--- src/rtl/pb_bram_loader.sv ---
// rtl/pb_bram_loader.sv - Wishbone reset/program-load controller for NUM_CORES PicoBlaze instruction BRAMs
module pb_bram_loader #(
    parameter int NUM_CORES    = 2,
    parameter int ADDR_BITS    = 10,
    parameter int READ_LATENCY = 1,
    parameter int RESET_HOLD   = 0
) (
    input  logic                      wb_clk_i,
    input  logic                      wb_rst_i,
    input  logic                      wb_cyc_i,
    input  logic                      wb_stb_i,
    input  logic                      wb_we_i,
    input  logic [11:0]               wb_adr_i,
    input  logic [31:0]               wb_dat_i,
    input  logic [3:0]                wb_sel_i,
    output logic [31:0]               wb_dat_o,
    output logic                      wb_ack_o,
    output logic [NUM_CORES-1:0]      pb_reset_o,
    output logic [ADDR_BITS-1:0]      bram_addr_o,
    output logic [17:0]               bram_data_o,
    output logic [NUM_CORES-1:0]      bram_we_o,
    input  logic [18*NUM_CORES-1:0]   bram_rd_i
);

    typedef enum logic [2:0] {
        S_IDLE,
        S_RESP,
        S_WR,
        S_WR_INC,
        S_RD_WAIT
    } state_t;

    localparam logic [1:0] REG_CTRL   = 2'd0;
    localparam logic [1:0] REG_ADDR   = 2'd1;
    localparam logic [1:0] REG_DATA   = 2'd2;
    localparam logic [1:0] REG_STATUS = 2'd3;
    localparam logic [1:0] LAST_CNT   = 2'(READ_LATENCY - 1);
    localparam logic [7:0] NC8        = 8'(NUM_CORES);
    localparam logic [3:0] AB4        = 4'(ADDR_BITS);

    state_t                 state_q, state_d;
    logic [NUM_CORES-1:0]   pb_reset_q, pb_reset_d;
    logic [2:0]             sel_q, sel_d;
    logic                   ainc_q, ainc_d;
    logic                   wen_q, wen_d;
    logic [ADDR_BITS-1:0]   addr_q, addr_d;
    logic [17:0]            wdata_q, wdata_d;
    logic                   err_q, err_d;
    logic [NUM_CORES-1:0]   we_q, we_d;
    logic                   ack_q, ack_d;
    logic [31:0]            dat_q, dat_d;
    logic [1:0]             cnt_q, cnt_d;
    logic                   op_we_q, op_we_d;
    logic [1:0]             op_reg_q, op_reg_d;

    logic                   sel_valid;
    logic                   sel_rst;
    logic [17:0]            rd_slice;
    logic [NUM_CORES-1:0]   one_hot;
    logic [31:0]            reg_rdata;
    logic                   unused_ok;

    assign unused_ok = ^{wb_sel_i, wb_adr_i, wb_dat_i};

    // Out-of-range core selects resolve to "invalid" instead of indexing past the buses.
    always_comb begin
        sel_valid = 1'b0;
        sel_rst   = 1'b0;
        rd_slice  = '0;
        one_hot   = '0;
        for (int k = 0; k < NUM_CORES; k++) begin
            if (sel_q == 3'(k)) begin
                sel_valid  = 1'b1;
                sel_rst    = pb_reset_q[k];
                rd_slice   = bram_rd_i[18*k +: 18];
                one_hot[k] = 1'b1;
            end
        end
    end

    always_comb begin
        reg_rdata = '0;
        case (op_reg_q)
            REG_CTRL:   reg_rdata = {wen_q, ainc_q, 19'b0, sel_q, 8'(pb_reset_q)};
            REG_ADDR:   reg_rdata = 32'(addr_q);
            REG_STATUS: reg_rdata = {4'b0, AB4, NC8, 15'b0, err_q};
            default:    reg_rdata = '0;
        endcase
    end

    always_comb begin
        state_d    = state_q;
        pb_reset_d = pb_reset_q;
        sel_d      = sel_q;
        ainc_d     = ainc_q;
        wen_d      = wen_q;
        addr_d     = addr_q;
        wdata_d    = wdata_q;
        err_d      = err_q;
        we_d       = '0;
        ack_d      = 1'b0;
        dat_d      = dat_q;
        cnt_d      = cnt_q;
        op_we_d    = op_we_q;
        op_reg_d   = op_reg_q;

        case (state_q)
            S_IDLE: begin
                // ack_q blocks re-acceptance of a strobe still held through the ack cycle.
                if (wb_cyc_i && wb_stb_i && !ack_q) begin
                    op_we_d  = wb_we_i;
                    op_reg_d = wb_adr_i[3:2];
                    cnt_d    = '0;
                    state_d  = S_RESP;
                    if (wb_we_i) begin
                        case (wb_adr_i[3:2])
                            REG_CTRL: begin
                                pb_reset_d = wb_dat_i[NUM_CORES-1:0];
                                sel_d      = wb_dat_i[10:8];
                                ainc_d     = wb_dat_i[30];
                                wen_d      = wb_dat_i[31];
                            end
                            REG_ADDR: addr_d = wb_dat_i[ADDR_BITS-1:0];
                            REG_DATA: begin
                                wdata_d = wb_dat_i[17:0];
                                if (wen_q && sel_valid && sel_rst) begin
                                    state_d = S_WR;
                                end else begin
                                    err_d = 1'b1;
                                end
                            end
                            default: begin
                                if (wb_dat_i[0]) begin
                                    err_d = 1'b0;
                                end
                            end
                        endcase
                    end else if (wb_adr_i[3:2] == REG_DATA) begin
                        state_d = S_RD_WAIT;
                    end
                end
            end
            S_RESP: begin
                ack_d = wb_cyc_i;
                if (!op_we_q && op_reg_q != REG_DATA) begin
                    dat_d = reg_rdata;
                end
                state_d = S_IDLE;
            end
            S_WR: begin
                we_d    = one_hot;
                ack_d   = wb_cyc_i;
                state_d = S_WR_INC;
            end
            S_WR_INC: begin
                if (ainc_q) begin
                    addr_d = addr_q + 1'b1;
                end
                state_d = S_IDLE;
            end
            S_RD_WAIT: begin
                if (cnt_q == LAST_CNT) begin
                    if (sel_valid) begin
                        dat_d = {14'b0, rd_slice};
                        if (ainc_q) begin
                            addr_d = addr_q + 1'b1;
                        end
                    end else begin
                        dat_d = '0;
                        err_d = 1'b1;
                    end
                    state_d = S_RESP;
                end else begin
                    cnt_d = cnt_q + 2'd1;
                end
            end
            default: state_d = S_IDLE;
        endcase
    end

    always_ff @(posedge wb_clk_i) begin
        if (wb_rst_i) begin
            state_q    <= S_IDLE;
            pb_reset_q <= {NUM_CORES{RESET_HOLD[0]}};
            sel_q      <= '0;
            ainc_q     <= 1'b0;
            wen_q      <= 1'b0;
            addr_q     <= '0;
            wdata_q    <= '0;
            err_q      <= 1'b0;
            we_q       <= '0;
            ack_q      <= 1'b0;
            dat_q      <= '0;
            cnt_q      <= '0;
            op_we_q    <= 1'b0;
            op_reg_q   <= '0;
        end else begin
            state_q    <= state_d;
            pb_reset_q <= pb_reset_d;
            sel_q      <= sel_d;
            ainc_q     <= ainc_d;
            wen_q      <= wen_d;
            addr_q     <= addr_d;
            wdata_q    <= wdata_d;
            err_q      <= err_d;
            we_q       <= we_d;
            ack_q      <= ack_d;
            dat_q      <= dat_d;
            cnt_q      <= cnt_d;
            op_we_q    <= op_we_d;
            op_reg_q   <= op_reg_d;
        end
    end

    assign wb_dat_o    = dat_q;
    assign wb_ack_o    = ack_q;
    assign pb_reset_o  = pb_reset_q;
    assign bram_addr_o = addr_q;
    assign bram_data_o = wdata_q;
    assign bram_we_o   = we_q;

endmodule

--- config.mk ---
export PLATFORM = ihp-sg13g2
export DESIGN_NAME = pb_bram_loader
export DESIGN_NICKNAME = d
export VERILOG_FILES = /design/src/rtl/pb_bram_loader.sv
export SDC_FILE = /design/constraint.sdc
export NUM_CORES = 1
export LEC_CHECK = 0
export BUFFER_PORTS_ARGS = -buffer_cell sg13g2_buf_4
export CORE_UTILIZATION = 50
export DETAILED_ROUTE_END_ITERATION = 7
export PLACE_DENSITY = 0.78
export SLEW_MARGIN = 30
export SYNTH_ARGS = -nofsm -noshare
export SYNTH_HDL_FRONTEND = slang
export SYNTH_SLANG_ARGS = --single-unit
--- constraint.sdc ---
create_clock -name wb_clk_i -period 1.43 [get_ports wb_clk_i]
set_input_delay 0.143 -clock wb_clk_i [delete_from_list [all_inputs] [get_ports wb_clk_i]]
set_output_delay 0.143 -clock wb_clk_i [all_outputs]
set_load 0.005 [all_outputs]
==> results of run 1 <==
sequential cells by signal, summed over array words and instances (netlist names), 2 cells and up:
name,cells
wb_dat_o,21
bram_data_o,18
bram_addr_o,10
sel_q,3
state_q,3
bram_we_o,2
cnt_q,2
op_reg_q,2
pb_reset_o,2
power by group:
group | total (uW) | internal, uW | switching, uW
logic | 438 | 245 | 192
clock network | 1430 | 868 | 560
registers | 2670 | 2640 | 30.6
total | 4540 | 3760 | 783
how the worst max path moves through the flow:
stage                            start                     endpoint  cells after the start
3_3_place_gp   state_q[0]$_SDFFE_PP0P_  bram_addr_o[3]$_SDFFE_PP0P_                      8
5_1_grt        state_q[1]$_SDFFE_PP0P_  bram_addr_o[3]$_SDFFE_PP0P_                      8
4_1_cts        state_q[0]$_SDFFE_PP0P_  bram_addr_o[4]$_SDFFE_PP0P_                      8
3_5_place_dp   state_q[0]$_SDFFE_PP0P_  bram_addr_o[4]$_SDFFE_PP0P_                      8
2_1_floorplan  state_q[0]$_SDFFE_PP0P_  bram_data_o[2]$_SDFFE_PP0P_                      8
6_report       state_q[1]$_SDFFE_PP0P_  bram_addr_o[5]$_SDFFE_PP0P_                      8
metrics by stage:
stage	power, uW	cells	worst slack, ns
final	4540	674	0.110
after global routing	4690	674	0.0215
after CTS	4550	674	0.0839
after detailed placement	3090	623	0.100
after global placement	3080	623	0.134
after floorplan	2890	501	0.202
area by class of cell:
cell class              count  area, um^2
clock inverters            12        65.3
flip-flops and latches     68        3330
clock buffers              17         392
inverters                   7        38.1
fillers                   613        3320
repair buffers            184        2430
tie cells                  78         566
multi-input cells         308        3090
kinds of logic after synthesis:
| group | count (synthesis) | share of synthesized area |
|---|---|---|
| buffers and inverters | 47 | 0.0599 |
| muxes | 25 | 0.0663 |
| xor gates and xnor gates | 1 | 0.00212 |
| and+or+nand+nor | 184 | 0.232 |
| DFF | 68 | 0.487 |
| other | 2 | 0.00212 |
| AOI/OAI and AO/OA | 98 | 0.151 |
cells in the mapped netlist, types with 7 or more instances:
| master | number |
|---|---|
| nand2b_1 | 14 |
| buf_1 | 31 |
| nor2_1 | 43 |
| mux2_1 | 25 |
| inv_1 | 7 |
| o21ai_1 | 23 |
| nand3_1 | 12 |
| a21oi_2 | 10 |
| nor3_1 | 23 |
| dfrbpq_1 | 68 |
| a21oi_1 | 40 |
| a22oi_1 | 13 |
| nand2_1 | 46 |
| and2_1 | 11 |
| nand2_2 | 11 |
| a221oi_1 | 11 |
critical path: cells and delay by family (launching register included):
family / cells / cell delay (ns)
multiplexers: 1 / 0.21
AO/OA/AOI/OAI: 2 / 0.15
flip-flops: 1 / 0.28
buffers and inverters: 3 / 0.38
AND/OR/NAND/NOR: 2 / 0.15
repair_timing:
| item | in CTS | in global routing |
|---|---|---|
| hold endpoints to repair | 29 | 0 |
| gates resized for setup | 0 | 3 |
| hold buffers | 22 | 0 |
| endpoints found under the setup margin | 0 | 9 |
per-layer routing:
metal	vias up	global-route usage	wire (um)
Metal1	1932	-	-
Metal2	1663	0.244	8220
Metal3	135	0.143	6870
Metal4	2	0.00334	893
Metal5	-	0	10
==> flow_results.org, run 1 <==
** Setup path
- CP max-delay cell :: dfrbpq_1
- Critical path data required time :: 1.64 ns
- For the worst setup path, the data arrival time is 1.53 ns.
- Count of cells along the worst register-to-register path :: 8
- The worst register-to-register path has a setup slack of ~0.11 ns.
- Worst path cell trace :: buf_1 > nand2_1 > mux2_1 > buf_2 > buf_1 > nor2_1 > o21ai_1 > a21oi_1
- Worst R2R End :: bram_addr_o[5]$_SDFFE_PP0P_
- WS Path Type :: flip-flop to flip-flop
- Biggest cell delay along the critical path :: 0.28 ns
- Category of the worst setup path launch point :: flip-flop
- In this run the critical register-to-register path is launched from state_q[1]$_SDFFE_PP0P_.
- In this design, the critical path's most frequently occurring cell is buf_1.
- Critical path capture point type :: flip-flop
- Along the worst path, the maximum fanout reaches 8.

** Die
- Num rows :: 30
- In this run the standard cell core region covers 13200 um^2.
- Tapcell Cnt :: 0
- Height of the die :: 152 um
- The die is 152 um wide.
- approximately 150 I/O pins were placed.
- The die covers 23100 um^2.
- For this configuration, the core starts out at a cell density of 0.517.

** Synth
- Proportion of netlist area held by the largest area contributor :: 0.487
- In the synthesized netlist the dominant register cell turns out to be dfrbpq_1.
- Portion of the post-synthesis area used by sequential elements :: 0.487
- In the synthesized netlist, the number of instances is 425.
- In the post-synthesis netlist, the biggest area contributors are dfrbpq_1, mux2_1, a21oi_1, nand2_1, nor2_1.
- Number of library cell types mapped by synthesis :: 33
- Post-synthesis average cell area :: 16.1 um^2
- For this run, the number of Yosys warnings is 1.
- Yosys reg bits :: 68
- Post-synthesis instance area :: 6840 um^2
- Summed over all instances, the cell type with the most area after synthesis is dfrbpq_1.

** Drt
- Detail-routed via count per cell :: about 5.5
- Wires add up to about 16000 um.
- In this run, the number of DRC markers left after iteration 0 of detailed routing was 250.
- DR pass1 iterations :: 4
- WL per Instance :: 23.7 um
- The count of nets left with antenna violations once routing finished came out at 0.
- Routed via count :: 3732
- Remaining routing DRC violations :: 0

** Worst hold path
- Along the worst hold path, the cell count comes to 3.
- Startpoint of the worst hold path :: wb_adr_i[2]
- Worst min-delay path endpoint :: op_reg_q[0]$_SDFFE_PP0P_
- In this run the worst hold path is classified as input port to flip-flop.

** Cells and area
- Post-route cell area :: 9910 um^2
- Layout cell share with drive strength beyond 1 :: 0.251
- At the end of the flow the core is filled with cells to 0.749.
- The repair_antennas step left the layout with diodes totalling 0.
- The library cell used most frequently in the layout, excluding fill and tap cells, is buf_4.
- After the last flow step, the layout net total stands at 753.
- Layout area overhead :: 44.8%
- Leading cell types in the layout, fill and taps excluded :: buf_4, dfrbpq_1, tiehi

** Run status
- The checks that failed: max-fanout violations.
- The flow ran to the end, but the final reports show violations.

** CTS
- Clock tree from TritonCTS :: done
- CTS sink count :: 68
- Once the clock tree was built, the setup fixing pass inserted 0 buffers.
- The H-tree was split into 4 levels.
- Clk Latency, worst-skew pair :: 0.34 ns
- After clock tree synthesis, the clock-pin slew on the worst setup and hold paths is 0.03 ns.
- No sink is reached through more buffers than the 2 on the longest clock path.
- Cell at the root of the clock tree :: buf_4
- Number of buffers added by the clock tree synthesis step :: 17

** STA
- Final clock period utilization by the worst path :: 0.923
- Setup violations remaining at the end of the flow were counted as 0.
- Final hold violation count :: 0
- Setup repair after global routing left no endpoint under its margin.
- Crit path time final :: 1.32 ns
- Worst clock skew on the final layout :: 0.00749 ns
- Hold timing on the final database bottoms out at a slack of 0.0270 ns.
- For the pin with the worst max-slew slack, the measured transition is between 0.2 and 0.3 ns.
- Max-fanout violation count :: 1
- Maximum operating frequency :: 0.757 GHz
- Aggregate negative setup slack :: 0 ns
- The final-report max-slew violation count was 0.
- In this run the tightest slew margin relative to its limit is 0.883.

** Placement
- Port buffering added 117 buffers.
- Area after detailed placement :: 9080 um^2
- At the end of routability-driven placement, the weighted congestion stood at 0.526.
- DPL Wire Length :: 12500 um

** Run
- Max-cap violations in this run came to 0.

** Power
- Power per cell area :: between 400 and 500 nW/um^2
- Standby leakage power :: between 0.2 and 0.3 uW
- Worst vdd ir :: roughly 0.0076 V

** GRT
- Sum of overflow across all layers after global routing :: 0
- The number of antenna violations at the first check in global routing came to 0.
- Maximum number of pins on one net before global-route repair :: 17
- Number of global-route vias before repair :: around 3900
- GRT Resource Usage Total :: 0.0945
- Global-route wire length before repair :: 24900 um
(Power assumes the default switching activity.)
==> inputs of run 2 (changes only) <==
Settings changed: CELL_PAD_IN_SITES_DETAIL_PLACEMENT set to 0, CELL_PAD_IN_SITES_GLOBAL_PLACEMENT set to 1, CORE_MARGIN set to 35, CORE_UTILIZATION 50 to 39, PLACE_DENSITY 0.78 to 0.79.
==> flow_results.org, run 2 (synthesized netlist as in run 1, its figures left out) <==
** STA
- The final-report max-slew violation count came to 0.
- Aggregate negative setup slack :: 0 ns
- Setup-violating endpoint count in the final report :: 0
- Timing would allow up to a little under 0.8 GHz.
- For the pin with the worst max-slew slack, the measured transition is 0.339 ns.
- Setup repair after global routing left no endpoint under its margin.
- Worst clock skew on the final layout :: between 0.004 and 0.005 ns
- The worst path in the final design needs a cycle of 1.30 ns, including I/O delays and setup.
- Final hold violation count :: 0
- In this run the tightest slew margin relative to its limit is 0.865.
- Across all setup checks in the final design, the least slack found is between 0.1 and 0.15 ns.
- Of the available clock period, the critical path in the final layout requires 0.908.
- Max-fanout violation count :: 1

** Drt
- WL per Instance :: roughly 28 um
- In this run the remaining antenna-violating nets after routing total 0.
- Dividing the detail-routed via count by the number of cells gives 5.39.
- DR pass1 iterations :: 4
- The routed design uses slightly above 8000 um of Metal3 wire.
- Detailed routing placed a total of about 150 um of wire on Metal4.
- Remaining routing DRC violations :: 0
- Initial DRC count :: 137
- The detailed router put a total of 10100 um of wire on Metal2.
- Detailed routing inserted a total of 3614 vias.
- Wire length reported by the detailed router :: 18500 um

** Setup path
- Along the worst path, the maximum fanout reaches 8.
- Critical path capture point type :: flip-flop
- WS Path Type :: input port to flip-flop
- Broken down by cell family, the worst path's largest delay share belongs to buffers and inverters.
- In this design, the stage delay of the slowest critical-path cell is ~0.35 ns.
- Together, buffers and inverters on the worst path number 4.
- The slowest stage of the critical path is the dlygate4sd3_1 cell.
- The cell that appears most often on the critical path is buf_2.
- Worst Path Arrival :: 1.49 ns
- Worst path cell trace :: dlygate4sd3_1 > buf_4 > nand3b_1 > and2_1 > nor4_1 > buf_2 > buf_2 > nand2b_1 > a21oi_1
- Critical path data required time :: 1.63 ns
- STA classifies the critical path startpoint as an input port.

** GRT
- The first global-routing pass estimated 28000 um of wire.
- Number of antenna violations at the first check in global routing :: 0
- Sum of overflow across all layers after global routing :: 0
- Number of global-route vias before repair :: 3884
- GRT Resource Usage Total :: 0.0605
- Entering global routing, the biggest net connects 17 pins.

** Placement
- Worst setup timing slack at the placement stage :: between 0.1 and 0.15 ns
- Number of port buffers :: between 100 and 150
- Global placer's final weighted congestion :: 0.545
- Once placement finished, the instance area stood at 9030 um^2.
- Detailed placement finished with a half-perimeter wire length of 15300 um.

** Run
- The tool flagged a number of max-cap violations equal to 0.

** Die
- Die width :: roughly 200 um
- Measured along the y axis, the die boundary spans 202 um.
- After floorplanning, the core was divided into 34 placement rows.
- The flow inserted 0 tap cells.
- The die covers around 40000 um^2.
- Pin placement for this block handled between 150 and 200 I/O pins.
- The region available for standard cell placement spans around 17000 um^2.
- Effective utilization at floorplan :: 0.403

** Cells and area
- Net count of the finished layout :: 749
- Layout cell share with drive strength beyond 1 :: 0.252
- At the end of the flow the core is filled with cells to 0.582.
- Leading cell types in the layout, fill and taps excluded :: buf_4, tiehi, dfrbpq_1
- Leaving out fill and tap cells, the most frequent cell in the layout is buf_4.
- The number of antenna diodes in the final layout is 0.
- Post-route cell area :: 9880 um^2
- From synthesis to final layout, the design area changed by 44.3%.
- The register with the most flip-flops in the layout has 21 of them.

** CTS
- In this run the deepest clock path goes through 2 buffers.
- Number of buffers added by the clock tree synthesis step :: 17
- Clock latency on the worst-skew pair, taken at its later pin, is approximately 0.33 ns.
- CTS sink count :: approximately 70
- Clock-pin slew on the worst setup and hold paths :: 0.03 ns
- Clock H-tree levels :: 4
- Cell at the root of the clock tree :: buf_4
- Clock tree from TritonCTS :: done

** Power
- Worst vdd ir :: 0.00567 V
- PnR Total Power :: 4550 uW
- In this run the static leakage power is ~0.51 uW.
- For this design the ratio of total power to cell area is 460 nW/um^2.

** Worst hold path
- The worst hold path belongs to the class input port to flip-flop.

** Run status
- Violated checks :: max-fanout violations
- Result of the run :: finished, violations left
-- run 2: cell count changes in the layout (fill, tap and decap cells not counted) --
cell / before / now
dlygate4sd3_1: 22 / 23
dfrbpq_1: 68 / 65
buf_4: 120 / 118
dfrbpq_2: 0 / 3
a21oi_2: 11 / 10
buf_1: 36 / 33
a21oi_1: 39 / 40
-- run 2: area by class of cell --
class	count	area, um^2
clock inverter	12	65.3
clock buffer	17	392
inverter	7	38.1
fill	931	7090
tie	78	566
sequential	68	3340
multi-input combinational	308	3090
timing repair buffer	180	2390
-- run 2: timing repair --
item | CTS | global route
setup buffers | 0 | 0
hold endpoints to repair | 26 | 0
endpoints found under the setup margin | 0 | 6
resized for setup | 0 | 5
hold buffers | 23 | 0
-- run 2: worst register-to-register path: stages, from the launching register on --
cell,delay (ns)
dfrbpq_2,0.23
buf_1,0.15
nand2_1,0.08
mux2_1,0.23
buf_1,0.17
nor2_1,0.08
a22oi_1,0.06
nand2b_1,0.10
a21oi_1,0.06
-- run 2: layer usage --
| layer | share of wire | vias to the layer above | GRT usage |
|---|---|---|---|
| Metal5 | 0.00059 | - | 0 |
| Metal4 | 0.0078 | 3 | 0 |
| Metal3 | 0.44 | 31 | 0.0952 |
| Metal2 | 0.55 | 1662 | 0.153 |
| Metal1 | - | 1918 | - |
-- run 2: through the flow --
| stage | hold slack [ns] | std cells |
|---|---|---|
| floorplan | 0.232 | 501 |
| global placement | 0.290 | 618 |
| detailed placement | 0.294 | 618 |
| CTS | 0.0123 | 670 |
| global route | 0.00352 | 670 |
| finish | 0.0238 | 670 |
-- run 2: where the power goes --
part	total [uW]	switching (uW)	internal, uW
registers	2680	29.8	2650
clock network	1430	559	867
logic	444	197	247
-- run 2: final timing paths --
| check | endpoint | cells past startpoint | slack (ns) | startpoint |
|---|---|---|---|---|
| min reg2reg | wb_dat_o[30]$_SDFFE_PP0P_ | 2 | 0.30 | wb_dat_o[30]$_SDFFE_PP0P_ |
| min | op_reg_q[0]$_SDFFE_PP0P_ | 3 | 0.02 | wb_adr_i[2] |
| max | bram_addr_o[3]$_SDFFE_PP0P_ | 9 | 0.13 | wb_cyc_i |
| max reg2reg | bram_addr_o[6]$_SDFFE_PP0P_ | 8 | 0.15 | state_q[1]$_SDFFE_PP0P_ |
==> inputs of run 3 (changes only) <==
Settings changed: REMOVE_ABC_BUFFERS set to 1.
==> flow_results.org, run 3 (synthesized netlist as in run 1, its figures left out) <==
** Die
- The die is 202 um tall.
- During tapcell insertion the tool placed 0 well taps.
- Count of boundary I/O pins :: 154
- Die width :: ~200 um
- Die outline area :: 41000 um^2
- The core region is 17000 um^2.
- Num rows :: 34
- Effective utilization at floorplan :: 0.403

** Drt
- For this block, the routed nets add up to approximately 19000 um of wire.
- DR pass1 iterations :: 4
- In this run, the number of DRC markers left after iteration 0 of detailed routing was 96.
- Remaining routing DRC violations :: 0
- After detailed routing, the average wire length per cell comes to 27.6 um.
- Number of antenna-violating nets in the routed design :: 0
- Detail-routed via count per cell :: 5.36
- Across all layers, the routed design uses 3628 vias.

** Cells and area
- Net count of the finished layout :: 756
- The repair_antennas step left the layout with diodes totalling 0.
- Leading cell types in the layout, fill and taps excluded :: buf_4, dfrbpq_1, tiehi
- The register with the most flip-flops in the layout has 21 of them.
- Layout area overhead :: 45.5%
- Most common library cell in the layout ignoring fill and taps :: buf_4
- Number of filler instances in the final layout :: just over 900
- In the final layout, the share of cells above drive strength 1 is 0.250.
- The finished cells cover 9950 um^2.

** Setup path
- Worst Path Arrival :: 1.56 ns
- The setup path with the least slack is of type flip-flop to flip-flop.
- Worst path cell trace :: buf_1 > nand2_1 > mux2_1 > buf_1 > nor2_1 > a22oi_1 > nand2b_1 > a21oi_1
- In this run the critical register-to-register path is captured at bram_addr_o[6]$_SDFFE_PP0P_.
- Critical path data required time :: 1.63 ns
- For this design, the slowest cell found on the critical path is dfrbpq_1.
- Maximum fanout count along the critical path :: 8
- Count of cells along the worst register-to-register path :: 8
- In this run the critical register-to-register path is launched from state_q[1]$_SDFFE_PP0P_.
- Setup slack on the worst reg-to-reg path comes out at 0.08 ns.
- Among the stages of the critical path, the cell type that occurs most often is buf_1.
- STA classifies the critical path endpoint as a flip-flop.
- Tracing the worst setup path back leads to its startpoint at state_q[1]$_SDFFE_PP0P_.
- Category of the worst setup path launch point :: flip-flop
- For this run, the slowest stage of the critical path takes 0.26 ns.

** STA
- Slack of the critical path :: just under 0.08 ns
- For the pin with the worst max-slew slack, the measured transition is between 0.3 and 0.4 ns.
- Final hold violation count :: 0
- Clock skew on the completed layout was measured at 0.00332 ns.
- Worst max-slew margin expressed relative to the limit :: 0.875
- Max-fanout violation count :: 1
- Setup violations remaining at the end of the flow were counted as 0.
- For this run, the top clock speed supported by timing is around 0.74 GHz.
- Setup repair after global routing could not meet its margin everywhere.
- Final clock period utilization by the worst path :: 0.946
- Worst hold margin :: 0.0190 ns
- For the finished layout, the period the worst path requires is 1.35 ns.
- Setup total negative slack on the finished layout was measured at 0 ns.
- The final-report max-slew violation count was 0.

** Placement
- The congestion estimate from routability-driven global placement came to 0.570.
- The HPWL after detailed placement is 15500 um.
- Once placement finished, the instance area stood at around 9100 um^2.
- Worst setup timing slack at the placement stage :: 0.0609 ns
- Number of port buffers :: 117

** GRT
- The via count of the first global-routing pass is slightly below 4000.
- Across every metal layer, demand over resource in global routing totals 0.0607.
- The first global-routing pass estimated 28100 um of wire.
- Entering global routing, the biggest net connects 17 pins.
- The number of antenna violations at the first check in global routing came to 0.
- For this run the aggregate overflow at the end of global routing stands at 0.

** Run
- Across the run, the number of max-cap violations was 0.

** Worst hold path
- Worst min-delay path endpoint :: op_reg_q[0]$_SDFFE_PP0P_
- Startpoint of the worst hold path :: wb_adr_i[2]
- Along the worst hold path, the cell count comes to 3.
- Worst hold path type :: input port to flip-flop

** CTS
- Clock-pin slew on the worst setup and hold paths :: roughly 0.030 ns
- Clock H-tree levels :: 4
- CTS sink count :: 68
- TritonCTS built the clock tree.
- # Post-CTS Setup Buffers :: 0
- The clock reaches the later pin of the worst-skew pair after 0.33 ns.
- Counting along the longest clock path gives a buffer depth of 2.
- Cell at the root of the clock tree :: buf_4
- Counting the buffers created by CTS gives 17.

** Power
- Power per cell area :: 457 nW/um^2
- Standby leakage power :: 0.506 uW
- Worst vdd ir :: around 0.0046 V

** Run status
- The flow ran to the end, but the final reports show violations.
- Violated checks :: max-fanout violations
[run 3: cell count changes in the layout (fill, tap and decap cells not counted)]
cell	delta
buf_1	+4
buf_4	+2
buf_8	+1
dfrbpq_1	+3
dfrbpq_2	-3
[run 3: layer usage]
layer / global-route usage / wire length (um) / vias up
Metal5: 0 / 5 / -
Metal4: 0 / 245 / 2
Metal3: 0.105 / 9040 / 63
Metal2: 0.142 / 9380 / 1624
Metal1: - / - / 1939
[run 3: repair_timing]
item	CTS	global route
setup endpoints to repair	0	11
hold buffers	23	0
hold endpoints to repair	26	0
gates resized for setup	0	1
[run 3: how the worst max path moves through the flow]
stage,end,slack (ns)
after detailed placement,bram_addr_o[5]$_SDFFE_PP0P_,0.06
after CTS,bram_addr_o[5]$_SDFFE_PP0P_,0.04
after global routing,wb_dat_o[9]$_SDFFE_PP0P_,-0.03
final,bram_addr_o[6]$_SDFFE_PP0P_,0.08
after global placement,bram_addr_o[5]$_SDFFE_PP0P_,0.09
after floorplan,bram_addr_o[0]$_SDFFE_PP0P_,-0.08
[run 3: stage by stage]
| stage | power, uW | util | std cells |
|---|---|---|---|
| 2_1_floorplan | 2850 | - | 461 |
| 3_5_place_dp | 3110 | 0.537 | 625 |
| 6_report | 4550 | 0.587 | 677 |
| 3_3_place_gp | 3100 | 0.537 | 625 |
| 4_1_cts | 4590 | 0.587 | 677 |
| 5_1_grt | 4720 | 0.587 | 677 |
[run 3: final cells by class]
cell class	instances	area [um^2]	area share
Sequential cell	68	3330	0.335
Multi-Input combinational cell	308	3090	0.310
Timing Repair Buffer	187	2470	0.248
Tie cell	78	566	0.0569
Clock buffer	17	392	0.0394
Clock inverter	12	65.3	0.00656
Inverter	7	38.1	0.00383
[run 3: report_power, final]
group          switching, uW  internal (uW)
logic                    202            248
registers               30.2           2640
clock network            558            867
[run 3: critical path, delay by kind of cell (launching register included)]
kind | cells | cell delay [ns]
muxes | 1 | 0.23
DFF | 1 | 0.26
and+or+nand+nor | 3 | 0.26
buffers and inverters | 2 | 0.34
AOI/OAI and AO/OA | 2 | 0.12
